[config.mk]
export PLATFORM = ihp-sg13g2
export DESIGN_NAME = gray_decode_monitor
export DESIGN_NICKNAME = d
export VERILOG_FILES = /design/src/rtl/gray_decode_monitor.sv
export SDC_FILE = /design/constraint.sdc
export NUM_CORES = 1
export LEC_CHECK = 0
export BUFFER_PORTS_ARGS = -buffer_cell sg13g2_buf_2
export CAP_MARGIN = 25
export CORE_UTILIZATION = 25
export DETAILED_ROUTE_END_ITERATION = 7
export GPL_TIMING_DRIVEN = 0
export PLACE_DENSITY = 0.53
export SYNTH_ARGS = -nofsm -noshare
export SYNTH_HDL_FRONTEND = slang
export SYNTH_SLANG_ARGS = --single-unit
[constraint.sdc]
create_clock -name clk -period 1.56 [get_ports clk]
set_input_delay 0.312 -clock clk [delete_from_list [all_inputs] [get_ports clk]]
set_output_delay 0.312 -clock clk [all_outputs]
set_load 0.01 [all_outputs]
[src/rtl/gray_decode_monitor.sv]
// Decodes a stream of Gray codes to binary, classifies each step against the previous code
// (up / down / repeat / non-adjacent), and keeps a saturating count of non-adjacent steps.
module gray_decode_monitor #(
  parameter int W  = 3,
  parameter int CW = 8
) (
  input  logic          clk,
  input  logic          reset,
  input  logic          in_valid,
  output logic          in_ready,
  input  logic [W-1:0]  in_gray,
  output logic          out_valid,
  input  logic          out_ready,
  output logic [W-1:0]  out_bin,
  output logic          out_up,
  output logic          out_down,
  output logic          out_rep,
  output logic          adj_err,
  output logic [CW-1:0] err_count,
  input  logic          clear
);

  typedef enum logic {NOREF, TRACK} state_t;

  function automatic logic [W-1:0] gray2bin(input logic [W-1:0] g);
    logic [W-1:0] b;
    b[W-1] = g[W-1];
    for (int i = W - 2; i >= 0; i--) begin
      b[i] = b[i+1] ^ g[i];
    end
    return b;
  endfunction

  function automatic logic [CW-1:0] sat_inc(input logic [CW-1:0] c);
    return (&c) ? c : c + 1'b1;
  endfunction

  state_t        state, state_nxt;
  logic [W-1:0]  prev_gray, prev_gray_nxt;
  logic [W-1:0]  diff, dec_bin, prev_inc;
  logic          accept, one_bit;
  logic          vld_nxt, up_nxt, down_nxt, rep_nxt, err_nxt;
  logic [W-1:0]  bin_nxt;
  logic [CW-1:0] cnt_nxt;

  assign in_ready = !out_valid || out_ready;
  assign accept   = in_valid && in_ready;
  assign diff     = in_gray ^ prev_gray;
  assign one_bit  = (diff != '0) && ((diff & (diff - 1'b1)) == '0);
  assign dec_bin  = gray2bin(in_gray);
  assign prev_inc = gray2bin(prev_gray) + 1'b1;

  always_comb begin
    state_nxt     = state;
    prev_gray_nxt = prev_gray;
    vld_nxt       = out_valid && !out_ready;
    bin_nxt       = out_bin;
    up_nxt        = out_up;
    down_nxt      = out_down;
    rep_nxt       = out_rep;
    err_nxt       = adj_err;
    cnt_nxt       = err_count;
    if (accept) begin
      vld_nxt       = 1'b1;
      bin_nxt       = dec_bin;
      up_nxt        = 1'b0;
      down_nxt      = 1'b0;
      rep_nxt       = 1'b0;
      err_nxt       = 1'b0;
      prev_gray_nxt = in_gray;
      state_nxt     = TRACK;
      // A clear in the accept cycle turns this sample into a fresh reference.
      if (state == TRACK && !clear) begin
        if (diff == '0) begin
          rep_nxt = 1'b1;
        end else if (one_bit) begin
          up_nxt   = (dec_bin == prev_inc);
          down_nxt = (dec_bin != prev_inc);
        end else begin
          err_nxt = 1'b1;
          cnt_nxt = sat_inc(err_count);
        end
      end
    end
    if (clear) begin
      cnt_nxt = '0;
      if (!accept) state_nxt = NOREF;
    end
  end

  // Output stage: holds the decoded sample until the consumer takes it.
  always_ff @(posedge clk or posedge reset) begin
    if (reset) begin
      state     <= NOREF;
      prev_gray <= '0;
      out_valid <= 1'b0;
      out_bin   <= '0;
      out_up    <= 1'b0;
      out_down  <= 1'b0;
      out_rep   <= 1'b0;
      adj_err   <= 1'b0;
      err_count <= '0;
    end else begin
      state     <= state_nxt;
      prev_gray <= prev_gray_nxt;
      out_valid <= vld_nxt;
      out_bin   <= bin_nxt;
      out_up    <= up_nxt;
      out_down  <= down_nxt;
      out_rep   <= rep_nxt;
      adj_err   <= err_nxt;
      err_count <= cnt_nxt;
    end
  end

endmodule

==> run summary, run 1 <==
The worst setup path is captured at a flip-flop. The number of global-route vias before repair came out at 876. The post-route netlist has 24.8% of its cells at a drive strength greater than 1. Input and output buffers added on the ports amount to 22. Dividing the synthesized area by the synthesized cell count gives 16.7 µm².

The detailed-route wire length came out at 3.62 mm. The number of hold violations in the final report came to 0. After clock tree synthesis, the clock-pin slew on the worst setup and hold paths is 0.04 ns. The transition time at the pin with the least slew margin came out at 0.252 ns. The number of search-and-repair iterations in the first detailed-routing pass came out at 4. Row generation in the floorplan step produced 22 rows.

The final antenna diode count came out at 0. Summed over its instances, the top area cell type makes up 49.4% of the synthesized netlist area. For this run, the top clock speed supported by timing is 0.849 GHz. Once the floorplan was initialized, standard cells occupied 26.2% of the core. The cell type of the slowest stage on the worst timing path is dfrbpq_1. The main combinational cell family by area after synthesis is simple AND/OR/NAND/NOR gates. For this design, the CTS-stage hold fixing added 0 buffers. The clock insertion delay at the later pin of the skew report is 0.19 ns. The worst path in the final design needs a cycle of 1.18 ns, including I/O delays and setup. The flow ran to the end, and the final reports show no timing, DRC or antenna violations. With fillers left out, the area of the finished cells amounts to 2190 µm². Max-cap violations in this run came to 0.

The post-layout net count came out at 154. The total core area is 7190 µm². The area of the die is 14800 µm². The buffer levels on the longest clock path came out at 2. In the final routing, the length of wire on Metal2 measures 2.07 mm.

The critical path goes through xor2_1 > nor2_1 > nor4_2 > or2_2 > o21ai_1. Synthesis inferred 19 register bits. In this run the cell area of the synthesized design comes to 1890 µm². The worst clock skew is 0.00100 ns.

The area growth from synthesis to layout is 16.3%. CTS placed an instance of buf_4 at the clock tree root. The sum of buffers and inverters on the critical path is 0.

The vertical die dimension came out at 122 µm. Setup repair after global routing left no endpoint under its margin. The final HPWL from detailed placement is 2.76 mm.

The post-synthesis xor/xnor area fraction is 5.39%. The synthesized-area fraction occupied by and/or/nand/nor cells is 24.1%. After detailed routing, the number of vias per cell comes to 5.92. The wire length on Metal4 came out at 28 µm. Routability-driven placement finished with a final weighted congestion of 0.465. The maximum number of pins on one net before global-route repair is 9.

The number of synthesis warnings came out at 1. The worst hold path belongs to the class input pin to flip-flop. TritonCTS built the clock tree. The post-synthesis compound-gate area fraction is 11.2%. For this design the static power due to leakage is 317 nW.

The post-CTS setup-driven buffer insertion count is 0. The most used flip-flop cell after synthesis is dfrbpq_1. The max-slew headroom at the worst pin is 89.9%.

The global-route congestion overflow total came out at 0. dfrbpq_1 takes more of the synthesized area than any other cell. The multiplexer share of the synthesized area is 4.91%. The maximum vdd drop is 2460 µV. The number of max-fanout violations in the final report came out at 0. The number of buffers added by the clock tree synthesis step is 5.

Counting distinct cell types in the post-synthesis netlist gives 31. The horizontal die dimension came out at 122 µm. STA puts the critical path data required time at 1.63 ns. The number of slew-limit violations in the final report is 0. STA classifies the critical path startpoint as a flip-flop. The number of DRC markers after the initial detailed-route iteration came out at 12. The power density over the cells is 499 nW/µm².

The H-tree generated during clock tree synthesis spans 2 levels. The part of the Yosys area used for sequential elements is 49.4%. The detail route stage leaves a number of antenna-violating nets equal to 0. The placed cell area came out at 2110 µm².

The final-report setup violation count came out at 0. Of the available clock period, the critical path in the final layout requires 75.5%. The post-CTS resize count is 0.

The wire length on Metal3 came out at 1.53 mm. The first global-routing pass estimated 5.58 mm of wire. The signal arrival time at the worst endpoint came out at 1.25 ns. Sorting the synthesized cells by area gives the leading types as dfrbpq_1 49%, o21ai_1 6.7%, mux2_1 3.9%.

The largest fanout on the critical path came out at 6. The average wire per standard cell is 25.0 µm. The total number of vias came out at 858. For this run, the slowest stage of the critical path takes 0.25 ns. By startpoint and endpoint, the worst setup path is classified as flip-flop to flip-flop. The count of inserted tapcells is 0. After filler insertion, the fill cell instance count of the layout stands at 503. The top-level port count is 25. The kind of cell with the highest combined delay along the critical path is simple AND/OR/NAND/NOR gates. The initial antenna violation count came to 0. The number of nets handed over by synthesis was 121. Counting every instance in the synthesized netlist gives 113. The sink count of the clock tree is 19. The global-route usage over all layers is 3.47%.

After detailed routing, the number of remaining DRC violations is 0. Summed over all failing endpoints, the final setup total negative slack is 0 ns.
[area by class of cell]
type / instances / area (µm²) / share of cell area, %
clock inverters: 1 / 5.44 / 0.248
clock buffers: 5 / 72.6 / 3.31
flip-flops and latches: 19 / 931 / 42.5
plain buffers: 4 / 47.2 / 2.15
multi-input cells: 81 / 858 / 39.2
repair buffers: 26 / 229 / 10.4
inverters: 9 / 49.0 / 2.24
[where the power goes]
part / total, mW / switching [mW] / internal, mW
Sequential: 0.723 / 0.0212 / 0.702
Clock: 0.231 / 0.111 / 0.120
Combinational: 0.140 / 0.0745 / 0.0651
Total: 1.09 / 0.207 / 0.887
[metrics by stage]
stage | std cells | utilization (%) | hold WS, ns | setup WS [ns] | power (mW)
2_1_floorplan | 113 | - | 0.287 | 0.391 | 0.819
3_3_place_gp | 135 | 29.0 | 0.277 | 0.224 | 0.868
3_5_place_dp | 139 | 29.4 | 0.283 | 0.223 | 0.874
4_1_cts | 145 | 30.5 | 0.283 | 0.370 | 1.10
5_1_grt | 145 | 30.5 | 0.295 | 0.272 | 1.14
6_report | 145 | 30.5 | 0.283 | 0.382 | 1.09
[worst reg2reg max path, delay by kind of cell, from the launching register on]
family / cells / stage delay [ns]
AO/OA/AOI/OAI: 1 / 0.06
XOR/XNOR: 1 / 0.19
flip-flops: 1 / 0.25
AND/OR/NAND/NOR: 3 / 0.55
[registers in the layout, indices dropped and copies added (netlist names)]
register,count
out_up,1
out_valid,1
out_down,1
out_bin,3
err_count,8
prev_gray,2
out_rep,1
state,1
adj_err,1
[per-layer routing]
metal   GRT usage (%)  part of all wire [%]
Metal5              0                     0
Metal3           5.08                    42
Metal4              0                  0.77
Metal2           9.29                    57
[Yosys cell counts, types with 2 or more instances]
library cell / number
buf_1: 2
nand2_1: 8
xnor2_1: 2
o21ai_1: 14
a22oi_1: 2
mux2_1: 4
inv_1: 9
and2_1: 5
nor3_1: 2
xor2_1: 5
nor2_1: 10
dfrbpq_1: 19
nand2b_1: 2
nor2b_1: 2
a21o_1: 3
nand4_1: 6
nand3b_1: 2
nand3_1: 3
[cells by family after synthesis]
family | count (synthesis)
flops | 19
compound gates | 21
simple gates | 48
mux | 5
xor+xnor | 7
buf+inv | 13
[layout by cell type, fill, tap and decap left out, types with 4 or more instances in the layout]
cell type and n:
xor2_1 5, nand4_1 6, nor2_1 10, mux2_1 4
o21ai_1 14, buf_1 6, buf_2 23, buf_4 5
inv_1 10, dfrbpq_1 19, and2_1 5, nand2_1 8
[final timing paths]
path / from / to / slack (ns) / cells past startpoint
setup / recovery: prev_gray[1]$_DFFE_PP0P_ / err_count[6]$_DFFE_PP0P_ / 0.38 / 5
hold / removal: clear / err_count[0]$_DFFE_PP0P_ / 0.28 / 2
max in group asynchronous: reset / out_valid$_DFF_PP0_ / 0.67 / 4
min in group asynchronous: reset / err_count[4]$_DFFE_PP0P_ / 0.48 / 3
hold reg to reg: out_bin[0]$_DFFE_PP0P_ / out_bin[0]$_DFFE_PP0P_ / 0.29 / 2
setup reg to reg: prev_gray[1]$_DFFE_PP0P_ / err_count[6]$_DFFE_PP0P_ / 0.38 / 5
(Power assumes the default switching activity.)
==> inputs of run 2 (changes only) <==
Settings changed: PLACE_DENSITY 0.53 to 0.54.
Clock period 1.56 ns to 0.95 ns, I/O delays scaled along.
==> run summary, run 2 (synthesized netlist as in run 1, its figures left out) <==
The switching share of power was 19.3% (+0.41 points). The post-route core utilization is 34.2% (+3.7 points). The maximum vdd drop is 4030 µV (+64%). In the layout the commonest cells are 27 x buf_2, 17 x buf_1, 14 x o21ai_1.

The detailed-route wire length came out at 3.84 mm (+5.9%). Leaving out fill and tap cells, the most frequent cell in the layout is buf_2. The count of port buffers added during placement came out at 22 (unchanged). The setup slack after placement is -0.284 ns (-0.507 ns). STA classifies the critical path endpoint as a flip-flop.

The critical path endpoint is err_count[1]$_DFFE_PP0P_. The number of slew-limit violations in the final report came out at 0 (unchanged). The initial standard-cell utilization of the core came to 26.2% (unchanged).

The power density over the cells came to 770 nW/µm² (+54%). The average vias per placed instance is 5.74 (-3.1%). The sequential power share came out at 62.7% (-3.4 points). The part of the power in the clock network came out at 21.7% (+0.6 points). The critical path starts at prev_gray[0]$_DFFE_PP0P_.

The worst setup path category is flip-flop to flip-flop. The top-level port count is 25 (unchanged). The buffer levels on the longest clock path came to 2 (unchanged).

TritonCTS built the clock tree. Setup repair after global routing could not meet its margin everywhere. The placer's final routability congestion estimate came out at 0.469 (+0.71%). The number of search-and-repair iterations in the first detailed-routing pass came out at 4 (unchanged). The final antenna diode count is 0 (unchanged). The count of inserted tapcells is 0 (unchanged).

The startpoint identified for the worst register-to-register timing path is prev_gray[0]$_DFFE_PP0P_. The reg-to-reg critical path endpoint is err_count[1]$_DFFE_PP0P_. The cell sitting at the root of the clock tree is a buf_4. The signal arrival time at the worst endpoint came out at 1.12 ns (-0.13 ns).

The number of levels in the clock H-tree came to 2 (unchanged). The upper clock frequency limit came out at 0.961 GHz (+13%). The hold-fix buffer count after cts came to 0 (unchanged). The path class of the lowest-slack min-delay path is input pin to flip-flop. The depth of the worst register-to-register path came to 6 (+1). The critical path goes through xor2_1 > a21oi_2 > nor4_2 > buf_2 > nand2_2 > mux2_1. The post-layout net count came out at 170 (+10%). The final-report setup violation count came to 8 (+8). The worst clock skew came to 0.00580 ns (+0.00480 ns). The horizontal die dimension came to 122 µm (unchanged). The largest fanout on the critical path was 3 (-3).

The number of DRC markers after the initial detailed-route iteration is 83 (+71). The sink count of the clock tree is 19 (unchanged). The number of nets with antenna violations after detailed routing came out at 0 (unchanged). The number of buffers added by the clock tree synthesis step came out at 5 (unchanged). The setup slack of the critical path after layout came out at -0.0906 ns (-0.473 ns). The wire length on Metal2 is 2.11 mm (+1.8%). The footprint of the flip-flops and latches came out at 947 µm² (+1.8%). The internal portion of total power is 1.53 mW (+72%).

The highest layer touched by signal routing is Metal5. The sort of element at the start of the critical path is a flip-flop. The number of design rule violations left after detail routing is 0 (unchanged). The final reports fail on negative setup slack.

The max-slew headroom at the worst pin was 90.3% (+0.32 points). The total core area was 7190 µm² (unchanged). From synthesis to final layout, the design area changed by 30.2%.

The total of fill cells in the finished design is 485 (-3.6%). The number of max-fanout violations in the final report is 0 (unchanged). The number of hold violations in the final report is 0 (unchanged). The number of global-route vias before repair is 996 (+14%). The first-pass GRT wire length came out at 6.26 mm (+12%). The total number of vias is 935 (+9.0%). The internal reg-to-reg setup slack was -0.09 ns (-0.47 ns).

The proportion of power drawn by combinational gates is 15.6% (+2.8 points). The post-route worst hold slack came out at 0.157 ns (-0.125 ns). The flip-flop count of the largest register after layout is 8 (unchanged).

The vertical die dimension came to 122 µm (unchanged). The fraction of layout cells with a size suffix above 1 came to 38.0% (+13 points). The switching power of the nets came to 0.365 mW (+77%). The number of max-cap violations came to 0 (unchanged).

The leakage power is 306 nW (-3.5%). The critical path depth came out at 6 (+1). The wire length on Metal4 is 81 µm (+190%).

The global-route usage over all layers is 3.75% (+0.28 points). The family with the most delay on the worst path is flip-flops. The final worst-path cycle share is 110% (+34 points). The wire length on Metal3 came to 1.62 mm (+6.1%).

The largest registers in the layout are err_count: 8 flops, out_bin: 3 flops, prev_gray: 2 flops. The clock insertion delay at the later pin of the skew report was 0.19 ns (about the same). More flip-flops sit in one register than any other, and that register is err_count. The delay of the slowest critical-path stage came out at 0.19 ns (-0.06 ns). The average wire per standard cell came out at 23.6 µm (-5.8%).

The flow ran to the end, but the final reports show violations. The largest individual stage delay along the critical path comes from the cell dfrbpq_2. The transition time at the pin with the least slew margin was 0.244 ns (-0.00809 ns). The initial antenna violation count is 0 (unchanged).

The area of the multi-input gates came out at 905 µm² (+5.5%). The area of the die came out at 14800 µm² (unchanged). The finished layout cell area came out at 2450 µm² (+12%). The placed cell area is 2140 µm² (+1.3%). The sum of buffers and inverters on the critical path is 1 (+1). The minimum period implied by the final worst setup slack is 1.04 ns (-0.137 ns).

The count of placed standard cells including taps came out at 139 (unchanged). The final HPWL from detailed placement came to 2.83 mm (+2.2%). The clock transition at the register clock pins on the worst setup and hold paths after CTS came out at 0.04 ns (about the same). The number of standard-cell rows in the floorplan came out at 22 (unchanged). The maximum number of pins on one net before global-route repair is 9 (unchanged). The global-route congestion overflow total is 0 (unchanged). The data required time at the worst endpoint came out at 1.03 ns (-0.60 ns). The non-filler instance count after layout was 163 (+12%).
-- run 2: cell count changes in the layout (fill, tap and decap cells not counted), sizes merged --
cell / change
buf: +18
-- run 2: power by group through the flow --
| stage | clock (mW) | sequential, mW | combinational [mW] |
|---|---|---|---|
| CTS | 0.428 | 1.19 | 0.295 |
| detailed placement | 0 | 1.20 | 0.240 |
| global placement | 0 | 1.20 | 0.232 |
| finish | 0.410 | 1.19 | 0.295 |
| floorplan | 0 | 1.20 | 0.151 |
| global route | 0.456 | 1.19 | 0.328 |
-- run 2: stage by stage --
step                      power, mW  TNS [ns]
after floorplan                1.35    -0.475
after global placement         1.43     -2.49
after detailed placement       1.44     -3.40
after CTS                      1.91    -0.658
after global routing           1.97     -1.20
final                          1.89    -0.522
-- run 2: repair_timing --
action / in CTS / in global routing
pin swaps: 16 / 5
endpoints found under the setup margin: 15 / 15
gates resized for setup: 14 / 9
setup buffers: 18 / 0
-- run 2: how the worst min path moves through the flow --
stage / start / to / slack, ns / depth (start not counted)
after floorplan: clear / err_count[0]$_DFFE_PP0P_ / 0.25 / 1
after global placement: out_bin[0]$_DFFE_PP0P_ / out_bin[0]$_DFFE_PP0P_ / 0.28 / 2
after detailed placement: out_bin[0]$_DFFE_PP0P_ / out_bin[0]$_DFFE_PP0P_ / 0.28 / 2
after CTS: clear / err_count[0]$_DFFE_PP0P_ / 0.15 / 2
after global routing: clear / err_count[0]$_DFFE_PP0P_ / 0.16 / 2
final: clear / err_count[0]$_DFFE_PP0P_ / 0.16 / 2
-- run 2: final cells by class --
class / instances / area share [%]
Clock inverter: 1 / 0.222
Buffer: 3 / 2.51
Inverter: 9 / 2.00
Timing Repair Buffer: 43 / 16.3
Multi-Input combinational cell: 81 / 36.9
Sequential cell: 19 / 38.6
Clock buffer: 7 / 3.55
-- run 2: layer usage --
layer / up-vias / GRT usage [%]
Metal2: 416 / 10.0
Metal3: 15 / 5.53
Metal5: - / 0
Metal4: 4 / 0
Metal1: 500 / -
==> inputs of run 3 (changes only) <==
Settings changed: CTS_BUF_LIST from default to sg13g2_buf_8.
==> run summary, run 3 (synthesized netlist as in run 1, its figures left out) <==
The flow ran to the end, but the final reports show violations. The checks that failed: negative setup slack. The average wire per standard cell came out at 23.8 µm (+0.85%). The setup slack of the critical path after layout is -0.0925 ns (-0.00190 ns). STA classifies the critical path startpoint as a flip-flop. The number of nets with antenna violations after detailed routing came out at 0 (unchanged).

The largest registers in the layout are err_count: 8 flops, out_bin: 3 flops, prev_gray: 2 flops. The largest fanout on the critical path came out at 6 (+3). The critical path is of the flip-flop to flip-flop type. The global-route usage over all layers is 3.73% (-0.021 points). The total core area came out at 7190 µm² (unchanged). The number of max-cap violations came out at 0 (unchanged). The horizontal die dimension is 122 µm (unchanged). The fraction of layout cells with a size suffix above 1 is 37.7% (-0.38 points). Walking the worst path, the cells encountered are xor2_1 > nor2_2 > buf_2 > nor3_2 > buf_8 > nand2_1 > o21ai_1.

The final-report setup violation count came to 9 (+1). The number of standard-cell rows in the floorplan is 22 (unchanged). The sum of buffers and inverters on the critical path came out at 2 (+1). The data required time at the worst endpoint is 0.96 ns (-0.07 ns).

The top-level port count is 25 (unchanged). The placer's final routability congestion estimate is 0.469 (unchanged). Among cell families on the critical path, the largest total delay comes from simple AND/OR/NAND/NOR gates. The number of buffers added by the clock tree synthesis step is 5 (unchanged). The post-route core utilization was 34.8% (+0.63 points).

The minimum period implied by the final worst setup slack is 1.04 ns (+0.00190 ns). In the layout the commonest cells are 26 x buf_2, 14 x o21ai_1, 14 x buf_1. The sink count of the clock tree came out at 19 (unchanged). The footprint of the flip-flops and latches is 947 µm² (unchanged). The clock transition at the register clock pins on the worst setup and hold paths after CTS is 0.03 ns (about the same). The count of inserted tapcells is 0 (unchanged).

Setup repair after global routing could not meet its margin everywhere. The finished layout cell area was 2500 µm² (+1.8%). The initial standard-cell utilization of the core came out at 26.2% (unchanged). The number of max-fanout violations in the final report came out at 0 (unchanged). The path class of the lowest-slack min-delay path is input pin to flip-flop.

The initial antenna violation count is 0 (unchanged). The number of hold violations in the final report came out at 0 (unchanged). STA classifies the critical path endpoint as a flip-flop. The hold-fix buffer count after cts is 0 (unchanged). The area of the die came out at 14800 µm² (unchanged). The count of port buffers added during placement came out at 22 (unchanged). The area growth from synthesis to layout is 32.6%.

The total number of vias came out at 927 (-0.86%). The clock tree from TritonCTS is built. The worst clock skew is 0.00228 ns (-0.00352 ns).

The number of search-and-repair iterations in the first detailed-routing pass came out at 4 (unchanged). The power density over the cells is 843 nW/µm² (+9.5%). The clock insertion delay at the later pin of the skew report came out at 0.14 ns (-0.05 ns).

The number of slew-limit violations in the final report came out at 0 (unchanged). The global-route congestion overflow total came out at 0 (unchanged). The maximum number of pins on one net before global-route repair is 9 (unchanged). The setup TNS after final layout came out at -0.515 ns (+0.00708 ns). The number of levels in the clock H-tree came to 2 (unchanged). The leakage power was 306 nW (about the same). The slowest stage of the critical path belongs to the cell dfrbpq_2. The transition time at the pin with the least slew margin came out at 0.244 ns (-0.000555 ns). The vertical die dimension is 122 µm (unchanged). The final HPWL from detailed placement is 2.83 mm (unchanged).

The largest register by flop count is err_count. The number of design rule violations left after detail routing came out at 0 (unchanged). The final worst-path cycle share came out at 110% (+0.20 points).

The total of fill cells in the finished design came out at 478 (-1.4%). The detailed-route wire length came to 3.85 mm (+0.23%). The first-pass GRT wire length was 6.17 mm (-1.4%).

CTS placed an instance of buf_8 at the clock tree root. The area of the multi-input gates is 902 µm² (-0.40%). The buffer levels on the longest clock path came to 2 (unchanged). The max-slew headroom at the worst pin came to 90.3% (about the same). The number of DRC markers after the initial detailed-route iteration came out at 60 (-28%).

The placed cell area is 2140 µm² (unchanged). The upper clock frequency limit is 0.959 GHz (-0.18%). The flip-flop count of the largest register after layout came out at 8 (unchanged). The most frequent standard cell in the layout excluding fill and tap cells is buf_2.

The maximum vdd drop came out at 4070 µV (+1.0%). The signal arrival time at the worst endpoint came out at 1.05 ns (-0.07 ns). The post-layout net count came to 169 (-0.59%).

The overall power consumption came out at 2.11 mW (+11%). The delay of the slowest critical-path stage came out at 0.19 ns (about the same). The average vias per placed instance came out at 5.72 (-0.24%). The number of global-route vias before repair came to 980 (-1.6%). The final antenna diode count is 0 (unchanged).
run 3: cell types whose count changed in the layout (fill, tap and decap cells not counted), sizes merged:
cell	previous run	this run
buf	53	50
inv	10	12
run 3: worst paths after layout:
kind	to	slack [ns]	start	cells after the start
max in group asynchronous	out_bin[2]$_DFFE_PP0P_	0.13	reset	4
min in group asynchronous	err_count[7]$_DFFE_PP0P_	0.41	reset	3
hold / removal	err_count[0]$_DFFE_PP0P_	0.21	clear	2
setup reg to reg	err_count[3]$_DFFE_PP0P_	-0.09	prev_gray[1]$_DFFE_PP0P_	7
setup / recovery	err_count[3]$_DFFE_PP0P_	-0.09	prev_gray[1]$_DFFE_PP0P_	7
hold reg to reg	out_bin[0]$_DFFE_PP0P_	0.29	out_bin[0]$_DFFE_PP0P_	2
run 3: repair_timing:
action | in CTS | in global routing
endpoints found under the setup margin | 15 | 15
setup buffers | 17 | 0
pin swaps | 16 | 6
resized for setup | 13 | 9
run 3: per-stage QoR:
| stage | cells | hold WS (ns) | worst slack (ns) |
|---|---|---|---|
| floorplan | 113 | 0.246 | -0.0748 |
| finish | 162 | 0.205 | -0.0925 |
| global route | 162 | 0.217 | -0.155 |
| CTS | 162 | 0.207 | -0.101 |
| global placement | 135 | 0.277 | -0.256 |
| detailed placement | 139 | 0.283 | -0.284 |
run 3: layout make-up:
class / instances / share of cell area [%]
multi-input combinational: 81 / 36.1
inverter: 9 / 1.96
clock buffer: 5 / 4.72
buffer: 3 / 2.47
clock inverter: 3 / 0.653
sequential: 19 / 37.9
timing repair buffer: 42 / 16.3
run 3: layer usage:
| metal | vias to the layer above | GRT usage, % | routed length, µm | part of all wire, % |
|---|---|---|---|---|
| Metal5 | - | 0 | 0 | 0 |
| Metal2 | 419 | 9.90 | 2150 | 56 |
| Metal1 | 498 | - | - | - |
| Metal3 | 10 | 5.53 | 1660 | 43 |
| Metal4 | 0 | 0 | 33 | 0.86 |
run 3: report_power, final:
part	switching, mW	total, mW	internal (mW)
Sequential	0.0283	1.19	1.16
Clock	0.225	0.623	0.397
Combinational	0.148	0.296	0.148
